`src/rtl/uart_pkg.sv`:
```
// Shared UART types and helpers for the test-counter datapath.
// Parity support in uart_tx is selected with the UART_TX_PARITY_EN macro.
package uart_pkg;

    typedef enum logic [2:0] {
        IDLE,
        START,
        DATA,
        PARITY,
        STOP
    } uart_tx_state_t;

    localparam int UART_DEFAULT_CLKS_PER_BIT = 434;

    // Even parity over up to 9 data bits; callers zero-extend narrower words.
    function automatic logic even_parity(input logic [8:0] bits);
        return ^bits;
    endfunction

endpackage

```
`src/rtl/uart_baud_counter.sv`:
```
// Bit-period timer: counts 0..CLKS_PER_BIT-1 and flags the terminal count.
// Shared by uart_tx and a future uart_rx.
module uart_baud_counter #(
    parameter int CLKS_PER_BIT = 434
) (
    input  logic clk,
    input  logic i_reset,
    input  logic i_clear,
    output logic o_tick
);

    localparam int CW = $clog2(CLKS_PER_BIT);
    localparam logic [CW-1:0] TERMINAL = CW'(CLKS_PER_BIT - 1);

    logic [CW-1:0] count;

    // NOTE: reset is synchronous, so it lives inside the clocked branch, not in the sensitivity list.
    always_ff @(posedge clk) begin
        if (i_reset || i_clear) begin
            count <= '0;
        end else if (count == TERMINAL) begin
            count <= '0;
        end else begin
            count <= count + CW'(1);
        end
    end

    assign o_tick = (count == TERMINAL);

endmodule

```
`src/rtl/uart_tx.sv`:
```
// UART transmitter: one word per i_dv in IDLE, sent LSB first with start/stop framing.
// Define UART_TX_PARITY_EN to insert an even-parity bit after the data bits.
module uart_tx
    import uart_pkg::*;
#(
    parameter int WIDTH        = 8,
    parameter int CLKS_PER_BIT = UART_DEFAULT_CLKS_PER_BIT,
    parameter int STOP_BITS    = 1
) (
    input  logic             clk,
    input  logic             i_reset,
    input  logic             i_dv,
    input  logic [WIDTH-1:0] i_data,
    output logic             o_tx,
    output logic             o_busy,
    output logic             o_done
);

    localparam int BW = $clog2(WIDTH);
    localparam logic [BW-1:0] LAST_DATA = BW'(WIDTH - 1);
    localparam logic [BW-1:0] LAST_STOP = BW'(STOP_BITS - 1);

    uart_tx_state_t   state;
    logic [BW-1:0]    bit_cnt;
    logic [WIDTH-1:0] shift;
    logic             tick;
`ifdef UART_TX_PARITY_EN
    logic             parity_bit;
`endif

    // Held clear in IDLE; every other state change happens on a tick, where the counter wraps to 0.
    uart_baud_counter #(
        .CLKS_PER_BIT(CLKS_PER_BIT)
    ) baud (
        .clk    (clk),
        .i_reset(i_reset),
        .i_clear(state == IDLE),
        .o_tick (tick)
    );

    // NOTE: every register here is state, so only non-blocking assignments appear in this block.
    always_ff @(posedge clk) begin
        if (i_reset) begin
            state   <= IDLE;
            bit_cnt <= '0;
            shift   <= '0;
            o_tx    <= 1'b1;
            o_busy  <= 1'b0;
            o_done  <= 1'b0;
`ifdef UART_TX_PARITY_EN
            parity_bit <= 1'b0;
`endif
        end else begin
            o_done <= 1'b0;
            case (state)
                IDLE: begin
                    if (i_dv) begin
                        shift  <= i_data;
`ifdef UART_TX_PARITY_EN
                        parity_bit <= even_parity(9'(i_data));
`endif
                        o_tx   <= 1'b0;
                        o_busy <= 1'b1;
                        state  <= START;
                    end
                end
                START: begin
                    if (tick) begin
                        o_tx    <= shift[0];
                        shift   <= shift >> 1;
                        bit_cnt <= '0;
                        state   <= DATA;
                    end
                end
                DATA: begin
                    if (tick) begin
                        if (bit_cnt == LAST_DATA) begin
                            bit_cnt <= '0;
`ifdef UART_TX_PARITY_EN
                            o_tx  <= parity_bit;
                            state <= PARITY;
`else
                            o_tx  <= 1'b1;
                            state <= STOP;
`endif
                        end else begin
                            bit_cnt <= bit_cnt + BW'(1);
                            o_tx    <= shift[0];
                            shift   <= shift >> 1;
                        end
                    end
                end
`ifdef UART_TX_PARITY_EN
                PARITY: begin
                    if (tick) begin
                        o_tx    <= 1'b1;
                        bit_cnt <= '0;
                        state   <= STOP;
                    end
                end
`endif
                STOP: begin
                    if (tick) begin
                        if (bit_cnt == LAST_STOP) begin
                            o_busy <= 1'b0;
                            o_done <= 1'b1;
                            state  <= IDLE;
                        end else begin
                            bit_cnt <= bit_cnt + BW'(1);
                        end
                    end
                end
                default: state <= IDLE;
            endcase
        end
    end

endmodule

```
`config.mk`:
```
export PLATFORM = asap7
export DESIGN_NAME = uart_tx
export DESIGN_NICKNAME = d
export VERILOG_FILES = /design/src/rtl/uart_pkg.sv /design/src/rtl/uart_baud_counter.sv /design/src/rtl/uart_tx.sv
export SDC_FILE = /design/constraint.sdc
export NUM_CORES = 1
export LEC_CHECK = 0
export ABC_CLOCK_PERIOD_IN_PS = 268
export BUFFER_PORTS_ARGS = -buffer_cell BUFx2_ASAP7_75t_R
export CAP_MARGIN = 20
export CORE_MARGIN = 2
export CORE_UTILIZATION = 34
export CORNER = TC
export DETAILED_ROUTE_END_ITERATION = 6
export GPL_ROUTABILITY_DRIVEN = 0
export PLACE_DENSITY = 0.52
export SYNTH_ARGS = -nofsm -noshare
export SYNTH_HDL_FRONTEND = slang
export SYNTH_HIERARCHICAL = 1
export SYNTH_MINIMUM_KEEP_SIZE = 0
export SYNTH_SLANG_ARGS = --single-unit
export TNS_END_PERCENT = 20
```
`constraint.sdc`:
```
# times in ps, capacitances in fF
create_clock -name clk -period 268 [get_ports clk]
set_input_delay 26.8 -clock clk [delete_from_list [all_inputs] [get_ports clk]]
set_output_delay 26.8 -clock clk [all_outputs]
set_load 1 [all_outputs]
```
Word-level counts from Yosys, hierarchy flattened
Index checks and enable logic that the tools add are counted.
{"block": "word_totals", "output_inout_bits": 3, "wordCells": 65, "reg_bits": 26}
{"block": "classes", "add_sub_neg": 2, "n_bitwise": 2, "reduce_logical": 13, "mux": 28, "eq_ne": 13}
{"operator": "two-way mux 3 bit", "count": 11}
{"operator": "two-way mux 8 bit", "count": 4}
{"operator": "one-hot mux 8 bit (3 select lines)", "count": 1}
{"operator": "one-hot mux 3 bit (4 select lines)", "count": 1}
{"operator": "inequality test 2 bit (second input constant)", "count": 5}
{"operator": "AND reduction 5 bit", "count": 2}
{"operator": "adder 9 x 1 -> 9 bit (second input constant)", "count": 1}
{"operator": "== test 9 bit (second input constant)", "count": 1}
{"operator": "one-hot mux 3 bit (3 select lines)", "count": 1}
{"operator": "two-way mux 1 bit", "count": 8}
{"operator": "AND reduction 4 bit", "count": 2}
{"operator": "== test 3 bit (second input constant)", "count": 2}
{"operator": "zero test 3 bit", "count": 2}
{"operator": "inequality test 2 x 1 -> 1 bit (second input constant)", "count": 3}
{"operator": "AND reduction 6 bit", "count": 1}
{"operator": "nonzero test 3 bit", "count": 2}
{"operator": "adder 3 x 1 -> 3 bit (second input constant)", "count": 1}
{"operator": "== test 3 x 1 -> 1 bit (second input constant)", "count": 1}
{"operator": "== test 3 x 2 -> 1 bit (second input constant)", "count": 1}
{"operator": "one-hot mux 1 bit (3 select lines)", "count": 1}
{"operator": "OR reduction 3 bit", "count": 1}
{"operator": "inverter 1 bit", "count": 2}
{"operator": "one-hot mux 1 bit (2 select lines)", "count": 1}
{"operator": "nonzero test 2 bit", "count": 1}
{"operator": "2 further kinds", "count": 2}

Longest topological paths before layout
Gate-level depths: netlist of run 1.
{"block": "logic_depth", "ltp_word": 4, "mapped_depth": 8}

Cells and area by module
The synthesis of run 1 kept the hierarchy.
{"mod": "uart_tx", "instances": 1, "cells_each": 119, "area_per_inst_um2": 15.440}
{"mod": "uart_baud_counter", "instances": 1, "cells_each": 45, "area_per_inst_um2": 6.692}

Worst setup path before layout of run 1
OpenSTA, ideal clock, no wires.
{"block": "synth_timing", "path_type": "register -> register", "start": "register baud.count[1]", "end": "register shift[0]", "required_ps": 259.5, "arrival_ps": 271.2, "setup_ps": 8.5, "path_stages_with_launch": 8, "synth_period_minus_slack_ps": 279.7, "slack_ps": -11.7, "cell_sequence": "DFFHQNx1 > AND4x1 > AND3x1 > AND3x1 > AO21x1 > BUFx3 > AND4x1 > AOI211x1"}
{"block": "synth_via", "elab_chain_cells": 3}
{"element": "start, declared", "line": "uart_baud_counter.sv:15", "source": "logic [CW-1:0] count;"}
{"element": "start signal, assigned", "line": "uart_baud_counter.sv:24", "source": "count <= count + CW'(1);"}
{"element": "== test 9 bit *", "line": "uart_baud_counter.sv:28", "source": "assign o_tick = (count == TERMINAL);"}
{"element": "via tick", "line": "uart_tx.sv:26", "source": "logic tick;"}
{"element": "inequality test 2 x 1 -> 1 bit (no line)"}
{"element": "AND reduction 5 bit (no line) *"}
{"element": "end signal, assigned", "line": "uart_tx.sv:58", "source": "shift <= i_data;"}
{"element": "end signal, assigned", "line": "uart_tx.sv:70", "source": "shift <= shift >> 1;"}
{"element": "end signal, assigned", "line": "uart_tx.sv:89", "source": "shift <= shift >> 1;"}
{"element": "end, declared", "line": "uart_tx.sv:25", "source": "logic [WIDTH-1:0] shift;"}
Mark *: on every way through the listed nets, which the timed path passes. The rest lies on a longest branch.
A chain may end at the register's enable or synchronous reset.

Final worst setup path of run 1
{"block": "layout_timing", "start": "register baud.count[0]", "end": "register o_tx"}
{"block": "layout_via", "elab_chain_cells": 3}
{"element": "== test 9 bit *", "line": "uart_baud_counter.sv:28"}
{"element": "via tick", "line": "uart_tx.sv:26"}
{"element": "inequality test 2 x 1 -> 1 bit (no line)"}
{"element": "AND reduction 4 bit (no line) *"}
{"element": "end signal, assigned", "line": "uart_tx.sv:69", "source": "o_tx <= shift[0];"}
{"element": "end signal, assigned", "line": "uart_tx.sv:88", "source": "o_tx <= shift[0];"}
{"element": "end, declared", "line": "uart_tx.sv:14", "source": "output logic o_tx,"}
Marked as above.

==> impl_metrics.ini, run 1 <==
[drt]
drc_errors = 0
wl_per_cell_um = 1.56
vias = 1479
ant_nets = 0
drtPass1Iterations = 2
routed_wl_um = 383
vias_per_cell = 6.04
initialDrtViolationCount = 42

[sta]
fin_crit_sh = 0.968
grt_setup_unrepaired = true
setup_slack_ps = 8.50
hold_violations = 0
timing.slew.headroom = 0.803
finalCriticalPeriod_ps = 260
setup_tns_ps = 0
maxSlewViolCount = 0
worst_pin_slew_ps = 63.1
whs_ps = 14.5
fmax_ghz = 3.85
setup_violations = 0
skew_ps = 5.57

[pwr]
peakVddDrop_uv = 2220
p_total_mw = 0.284
leakage_nw = 21.8
cellPowerDensity_mw_per_mm2 = 11100

[die]
die_h_um = 12.1
start_util = 0.354
die_area_um2 = 146
core-area_um2 = 62.6
ios = 14
die_width_um = 12.1
num_rows = 29

[synthesis]
syn_area_per_cell_um2 = 0.135
synth-compound-area-share = 0.199
synthesis.area_um2 = 22.1
synthAdderAreaFrac = 0
synth_warnings = 33
ys_ff_latch = 26
synth_xor_area_frac = 0.0441
synthSimpleGateAreaFrac = 0.330
synth.distinct_cells = 33
syn_nets = 175
ys_seq_area_frac = 0.343
syn_inst = 164
synth_comb_area_leader = simple AND/OR/NAND/NOR gates

[critical_path]
crit_slowest_cell = DFFHQNx1
worstRegToRegCells = 6
cp.depth = 6
critPathRequiredTime_ps = 307
arrival_ps = 299
path_cells = NOR3x1, AND3x4, AO21x1, AO21x2, OA211x2, OAI21x1
crit_fanout = 6
critPathTopFamily = compound AO/OA/AOI/OAI gates
reg2reg_slack_ps = 8
end_kind = flip-flop
critical_path_class = reg2reg
critPathMaxStageDelay_ps = 68
rr_startpoint = baud/count[0]$_SDFF_PP0_
worstSetupStartpointType = flip-flop
path_buf_inv = 0
rr_endpoint = o_tx$_SDFFE_PP1P_

[outcome]
status = finished, final reports clean

[cts]
cts_tree = done
cts.sinks = 26
numCtsBuffers = 3
clockRootBuffer = BUFx2
clkTransAtPathRegs_ps = 45
cts.htree.levels = 1
clockBufferDepth = 2
clock_latency_ps = 52

[grt]
overflow = 0
grtUsagem2 = 0.0766
grt_usage = 0.0325
m3_usage = 0.0612
busiest_layer = M2
m4_usage = 0.00836
grt_pass1_vias = 1393
grt_max_degree = 15
grt_pass1_wl_um = 637

[layout]
num_antenna_cells = 0
multi_input_area_um2 = 12.9
area_growth_syn_to_layout_pct = 15.2
seq_area_um2 = 7.58
fill_cells = 307
final_net_count = 199
fin_area_um2 = 25.5
instances_no_fill = 245
drive_gt1_frac = 0.364
utilization = 0.408

[min_path]
hp-class = in2reg
worstHoldPathCells = 4
hold_start = i_dv
hold_path_end = o_busy$_SDFFE_PP0P_

[place]
place_ws_ps = 7.89
dp.cells = 238
placed_area_um2 = 24.8
io_buffers = 13
hpwlAfterDp_um = 296

[run]
drv_cap = 0
-- cells in the mapped netlist --
| cell | n | area share |
|---|---|---|
| DFFHQNx1 | 26 | 0.34 |
| AND4x1 | 12 | 0.055 |
| NAND2x1 | 12 | 0.047 |
| NOR2x1 | 12 | 0.047 |
| INVx1 | 11 | 0.022 |
| AO21x1 | 9 | 0.036 |
| AND3x1 | 8 | 0.032 |
| AOI211x1 | 8 | 0.063 |
| OR2x2 | 8 | 0.032 |
| AOI21x1 | 6 | 0.032 |
| AND2x2 | 5 | 0.020 |
| OR3x1 | 5 | 0.020 |
| BUFx6f | 4 | 0.026 |
| NOR3x1 | 4 | 0.029 |
| OA21x2 | 4 | 0.018 |
| OAI21x1 | 4 | 0.021 |
| BUFx2 | 3 | 0.0099 |
| BUFx3 | 3 | 0.012 |
| NAND2x2 | 3 | 0.020 |
| XNOR2x2 | 3 | 0.022 |
| XOR2x2 | 2 | 0.014 |
| AND5x1 | 1 | 0.0053 |
| AO31x2 | 1 | 0.011 |
| AO33x2 | 1 | 0.0066 |
| BUFx12f | 1 | 0.012 |
| INVx2 | 1 | 0.0026 |
| NAND3x1 | 1 | 0.0072 |
| OA211x2 | 1 | 0.0053 |
| OA33x2 | 1 | 0.0066 |
| OR4x1 | 1 | 0.0046 |
| OR4x2 | 1 | 0.0053 |
| OR5x2 | 1 | 0.0059 |
| XNOR2x1 | 1 | 0.0079 |
-- report_power, final --
part	total, mW	switching (mW)	internal, mW
logic	0.0946	0.0531	0.0415
clock network	0.0535	0.0351	0.0184
registers	0.136	0.00594	0.130
-- timing repair --
item / in CTS / in global routing
hold endpoints to repair: 1 / 1
resized for setup: 0 / 2
gates cloned: 1 / 0
hold buffers: 1 / 1
setup buffers: 0 / 0
setup endpoints to repair: 1 / 7
-- worst min-delay path: stages --
cell	delay (ps)
BUFx2	15
BUFx2	21
NAND2x1	14
AOI21x1	9
-- worst max-delay path by stage --
| stage | to | slack [ps] | from |
|---|---|---|---|
| CTS | o_tx$_SDFFE_PP1P_ | 5 | baud/count[0]$_SDFF_PP0_ |
| global placement | shift[4]$_SDFFE_PP0P_ | 10 | baud/count[6]$_SDFF_PP0_ |
| finish | o_tx$_SDFFE_PP1P_ | 8 | baud/count[0]$_SDFF_PP0_ |
| floorplan | shift[0]$_SDFFE_PP0P_ | 5 | baud/count[1]$_SDFF_PP0_ |
| global route | o_tx$_SDFFE_PP1P_ | -3 | baud/count[0]$_SDFF_PP0_ |
| detailed placement | o_tx$_SDFFE_PP1P_ | 8 | baud/count[0]$_SDFF_PP0_ |
-- sequential cells by signal (all words and copies together), names as in the netlist --
register and count:
shift 8, o_done 1, baud/count 9, o_busy 1, bit_cnt 3, o_tx 1, state 3
-- kinds of logic (layout without fill, tap and decap cells) --
family,after synthesis,count (layout)
AO/OA/AOI/OAI,35,36
buffers and inverters,23,45
XOR/XNOR,6,6
flip-flops,26,26
AND/OR/NAND/NOR,74,74
-- area by class of cell --
cell class                      count  area share
Multi-Input combinational cell    116       0.507
Sequential cell                    26       0.297
Timing Repair Buffer               29      0.0955
Tap cell                           58      0.0663
Inverter                           12      0.0212
Clock buffer                        4      0.0132
-- layer usage --
layer | wire length, µm | vias to the layer above
M7 | 0 | -
M6 | 0 | 0
M5 | 11 | 0
M4 | 23 | 10
M3 | 180 | 67
M2 | 167 | 785
M1 | - | 617
-- layout by cell type, fill, tap and decap left out, drive strengths merged, types with 2 or more instances in the layout --
| cell | n |
|---|---|
| AOI21 | 6 |
| XOR2 | 2 |
| NOR3 | 4 |
| INV | 12 |
| NAND2 | 15 |
| OR2 | 8 |
| BUF | 33 |
| OA21 | 4 |
| AO21 | 10 |
| XNOR2 | 4 |
| AND4 | 12 |
| AND3 | 8 |
| OR4 | 2 |
| NOR2 | 12 |
| DFFHQN | 26 |
| AND2 | 5 |
| OAI21 | 4 |
| AOI211 | 8 |
| OR3 | 5 |
Power figures use the tool's default switching activity.
==> run 2: changes to the inputs <==
- MAX_ROUTING_LAYER: not set -> M5
==> impl_metrics.ini, run 2 (synthesis results as in run 1) <==
[pwr]
leakage_nw = 21.8
peakVddDrop_uv = 2440
cellPowerDensity_mw_per_mm2 = 11100
p_total_mw = 0.283

[sta]
hold_violations = 0
maxSlewViolCount = 0
whs_ps = 0.913
setup_slack_ps = 8.23
finalCriticalPeriod_ps = 260
fin_crit_sh = 0.969
worst_pin_slew_ps = 63.0
fmax_ghz = 3.85
timing.slew.headroom = 0.803
setup_violations = 0
skew_ps = 5.02
grt_setup_unrepaired = true

[layout]
num_antenna_cells = 0
final_common_cell = DFFHQNx1
final_net_count = 198
max_flop_register = baud/count
area_growth_syn_to_layout_pct = 14.9
drive_gt1_frac = 0.360
largest_register_ffs = 9
final_cell_mix = 26 x DFFHQNx1, 17 x BUFx2
top_regs = baud/count (9), shift (8)
utilization = 0.406

[die]
start_util = 0.354
die_width_um = 12.1
core-area_um2 = 62.6
die_h_um = 12.1
num_rows = 29
die_area_um2 = 146
ios = 14

[cts]
clkTransAtPathRegs_ps = 44
clockBufferDepth = 2
clockRootBuffer = BUFx2
cts_tree = done
clock_latency_ps = 51
post-cts-setup-buffers = 0
cts.htree.levels = 1
cts.sinks = 26
numCtsBuffers = 3

[drt]
initialDrtViolationCount = 19
ant_nets = 0
drc_errors = 0
vias_per_cell = 5.95
drtPass1Iterations = 2
wl_per_cell_um = 1.58
vias = 1451
routed_wl_um = 386

[critical_path]
end_kind = flip-flop
critPathMaxStageDelay_ps = 70
crit_slowest_cell = DFFHQNx1
critical_path_class = reg2reg
crit_fanout = 6
worstSetupStartpointType = flip-flop
critPathRequiredTime_ps = 306
arrival_ps = 298
path_cells = NOR3x1, AND3x4, AO21x1, AO21x2, OA211x2, OAI21x1

[run]
drv_cap = 0

[grt]
grt_max_degree = 15
overflow = 0
grt_usage = 0.0424
grt_pass1_wl_um = 642
grt_pass1_vias = 1414

[outcome]
status = finished, final reports clean

[place]
io_buffers = 13
hpwlAfterDp_um = 296
place_ws_ps = 7.28

[min_path]
hp-class = in2reg
-- run 2: cell types whose count changed in the layout (fill, tap and decap cells not counted), sizes merged --
cell	change
BUF	-1
-- run 2: final timing paths --
path,to,start,slack [ps],cells past startpoint
worst min-delay path,baud/count[0]$_SDFF_PP0_,i_reset,0.9,3
worst min register to register,shift[3]$_SDFFE_PP0P_,shift[3]$_SDFFE_PP0P_,57,1
worst max-delay path,o_tx$_SDFFE_PP1P_,baud/count[7]$_SDFF_PP0_,8,6
worst max register to register,o_tx$_SDFFE_PP1P_,baud/count[7]$_SDFF_PP0_,8,6
-- run 2: layer usage --
layer  wire [µm]  GRT usage
M7             0          -
M4            17    0.00890
M2           177     0.0765
M3           184     0.0628
M6             0          -
M5             7    0.00914
-- run 2: cell type report --
cell class / instances / area, µm²
clock buffer: 4 / 0.335
fill: 303 / 37.1
inverter: 12 / 0.539
multi-input combinational: 116 / 12.9
sequential: 26 / 7.58
tap: 58 / 1.69
timing repair buffer: 28 / 2.36
-- run 2: worst max-delay path: cells and delay by family, from the launching register on --
kind	cells	cell delay, ps
AO/OA/AOI/OAI	4	114
flip-flops	1	70
AND/OR/NAND/NOR	2	63
-- run 2: per-stage QoR --
| stage | instance area (µm²) | cells | setup TNS, ps |
|---|---|---|---|
| 2_1_floorplan | 22.2 | 164 | 0 |
| 3_3_place_gp | 24.8 | 238 | 0 |
| 4_1_cts | 25.3 | 244 | 0 |
| 3_5_place_dp | 24.8 | 238 | 0 |
| 6_report | 25.4 | 244 | 0 |
| 5_1_grt | 25.4 | 244 | -0.592 |
-- run 2: timing repair --
action,4_1_cts,5_1_grt
hold buffers,1,0
pin swaps,0,0
cloned,1,0
setup endpoints to repair,1,8
endpoints found under the hold margin,1,0
resized for setup,0,2
-- run 2: power breakdown --
| group | internal (mW) | leakage (nW) | total (mW) | switching [mW] |
|---|---|---|---|---|
| clock | 0.0184 | 0.341 | 0.0531 | 0.0347 |
| combinational | 0.0413 | 15.6 | 0.0943 | 0.0530 |
| sequential | 0.130 | 5.77 | 0.136 | 0.00586 |
| total | 0.190 | 21.8 | 0.283 | 0.0936 |
==> run 3: changes to the inputs <==
--- a/config.mk
+++ b/config.mk
@@ -15,2 +15,3 @@
 export GPL_ROUTABILITY_DRIVEN = 0
+export GPL_TIMING_DRIVEN = 0
 export MAX_ROUTING_LAYER = M5
==> constraint.sdc (replaced) <==
# times in ps, capacitances in fF
create_clock -name clk -period 268 [get_ports clk]
set_input_delay 53.6 -clock clk [delete_from_list [all_inputs] [get_ports clk]]
set_output_delay 53.6 -clock clk [all_outputs]
set_load 1 [all_outputs]
==> impl_metrics.ini, run 3 (synthesis results as in run 1) <==
[drt]
wl_per_cell_um = 1.60
ant_nets = 0
initialDrtViolationCount = 31
drtPass1Iterations = 3
vias_per_cell = 5.86
drc_errors = 0
vias = 1460
routed_wl_um = 398

[layout]
max_flop_register = baud/count
largest_register_ffs = 9
fill_cells = 312
top_regs = baud/count (9), shift (8)
multi_input_area_um2 = 12.9
utilization = 0.420
area_growth_syn_to_layout_pct = 18.8
final_cell_mix = 26 x DFFHQNx1, 19 x BUFx2
instances_no_fill = 249
num_antenna_cells = 0
drive_gt1_frac = 0.382
seq_area_um2 = 7.58
final_common_cell = DFFHQNx1
fin_area_um2 = 26.3
final_net_count = 203

[sta]
setup_violations = 0
whs_ps = 22.8
finalCriticalPeriod_ps = 257
fmax_ghz = 3.89
maxSlewViolCount = 0
timing.slew.headroom = 0.798
fin_crit_sh = 0.960
hold_violations = 0
setup_tns_ps = 0
grt_setup_unrepaired = false
skew_ps = 5.09
worst_pin_slew_ps = 64.5

[pwr]
peakVddDrop_uv = 2760
cellPowerDensity_mw_per_mm2 = 11000
leakage_nw = 23.7

[grt]
busiest_layer = M2
grt_max_degree = 15
m3_usage = 0.0649
grt_pass1_vias = 1390
grtUsagem2 = 0.0784
m4_usage = 0.0105
grt_usage = 0.0437
grt_pass1_wl_um = 653
overflow = 0

[die]
ios = 14
die_h_um = 12.1
die_area_um2 = 146
start_util = 0.354
core-area_um2 = 62.6
die_width_um = 12.1
num_rows = 29

[place]
dp.cells = 235
io_buffers = 13
placed_area_um2 = 24.9
hpwlAfterDp_um = 301

[critical_path]
crit_slowest_cell = DFFHQNx1
arrival_ps = 293
path_buf_inv = 1
critPathMaxStageDelay_ps = 76
worstSetupStartpointType = flip-flop
end_kind = flip-flop
crit_fanout = 10
critPathRequiredTime_ps = 304
critical_path_class = reg2reg
critPathTopFamily = flip-flops
path_cells = NOR3x2, AND3x4, AO21x1, AO21x2, BUFx6f, AND4x1, AOI211x1

[cts]
cts_tree = done
cts.sinks = 26
clockRootBuffer = BUFx2
clockBufferDepth = 2
numCtsBuffers = 3
cts.htree.levels = 1
hold_buffers = 0
clock_latency_ps = 52
clkTransAtPathRegs_ps = 45

[run]
drv_cap = 0

[min_path]
hp-class = in2reg

[outcome]
status = finished, final reports clean
-- run 3: cell count changes in the layout (fill, tap and decap cells not counted) --
cell / change
BUFx12f: +1
BUFx2: +2
NOR3x1: -1
NOR3x2: +1
AO21x2: -1
BUFx6f: +3
-- run 3: what timing repair did --
action,4_1_cts,5_1_grt
endpoints found under the setup margin,11,10
gates resized for setup,0,2
setup buffers,4,6
pin swaps,0,1
hold endpoints to repair,0,0
-- run 3: metal layers --
layer | wire length [µm] | up-vias | part of all wire
M7 | 0 | - | 0
M6 | 0 | 0 | 0
M5 | 8 | 0 | 0.020
M4 | 19 | 8 | 0.048
M3 | 194 | 43 | 0.49
M2 | 176 | 786 | 0.44
M1 | - | 623 | -
-- run 3: final timing paths --
check                                         startpoint                     to  slack (ps)  cells after the start
worst max-delay path            baud/count[7]$_SDFF_PP0_  shift[0]$_SDFFE_PP0P_          11                      7
worst min-delay path                                i_dv    o_busy$_SDFFE_PP0P_          23                      3
worst max register to register  baud/count[7]$_SDFF_PP0_  shift[0]$_SDFFE_PP0P_          11                      7
worst min register to register     shift[2]$_SDFFE_PP0P_  shift[2]$_SDFFE_PP0P_          58                      1
-- run 3: layout make-up --
type / instances / area share
multi-input combinational: 115 / 0.492
sequential: 26 / 0.288
timing repair buffer: 23 / 0.0693
tap: 58 / 0.0643
buffer: 11 / 0.0527
inverter: 12 / 0.0205
clock buffer: 4 / 0.0127
-- run 3: report_power, final --
group	internal [mW]	total (mW)	switching, mW
Combinational	0.0452	0.0995	0.0543
Clock	0.0184	0.0534	0.0350
Sequential	0.130	0.136	0.00628
-- run 3: worst reg2reg max path, delay by kind of cell, from the launching register on --
family / cells / stage delay (ps)
buffers and inverters: 1 / 25
AND/OR/NAND/NOR: 3 / 77
flip-flops: 1 / 76
AO/OA/AOI/OAI: 3 / 65
-- run 3: through the flow --
step	total power [mW]	setup WS, ps
4_1_cts	0.291	2.40
3_5_place_dp	0.240	-9.87
6_report	0.289	10.8
5_1_grt	0.300	1.23
3_3_place_gp	0.239	-9.32
2_1_floorplan	0.226	5.07
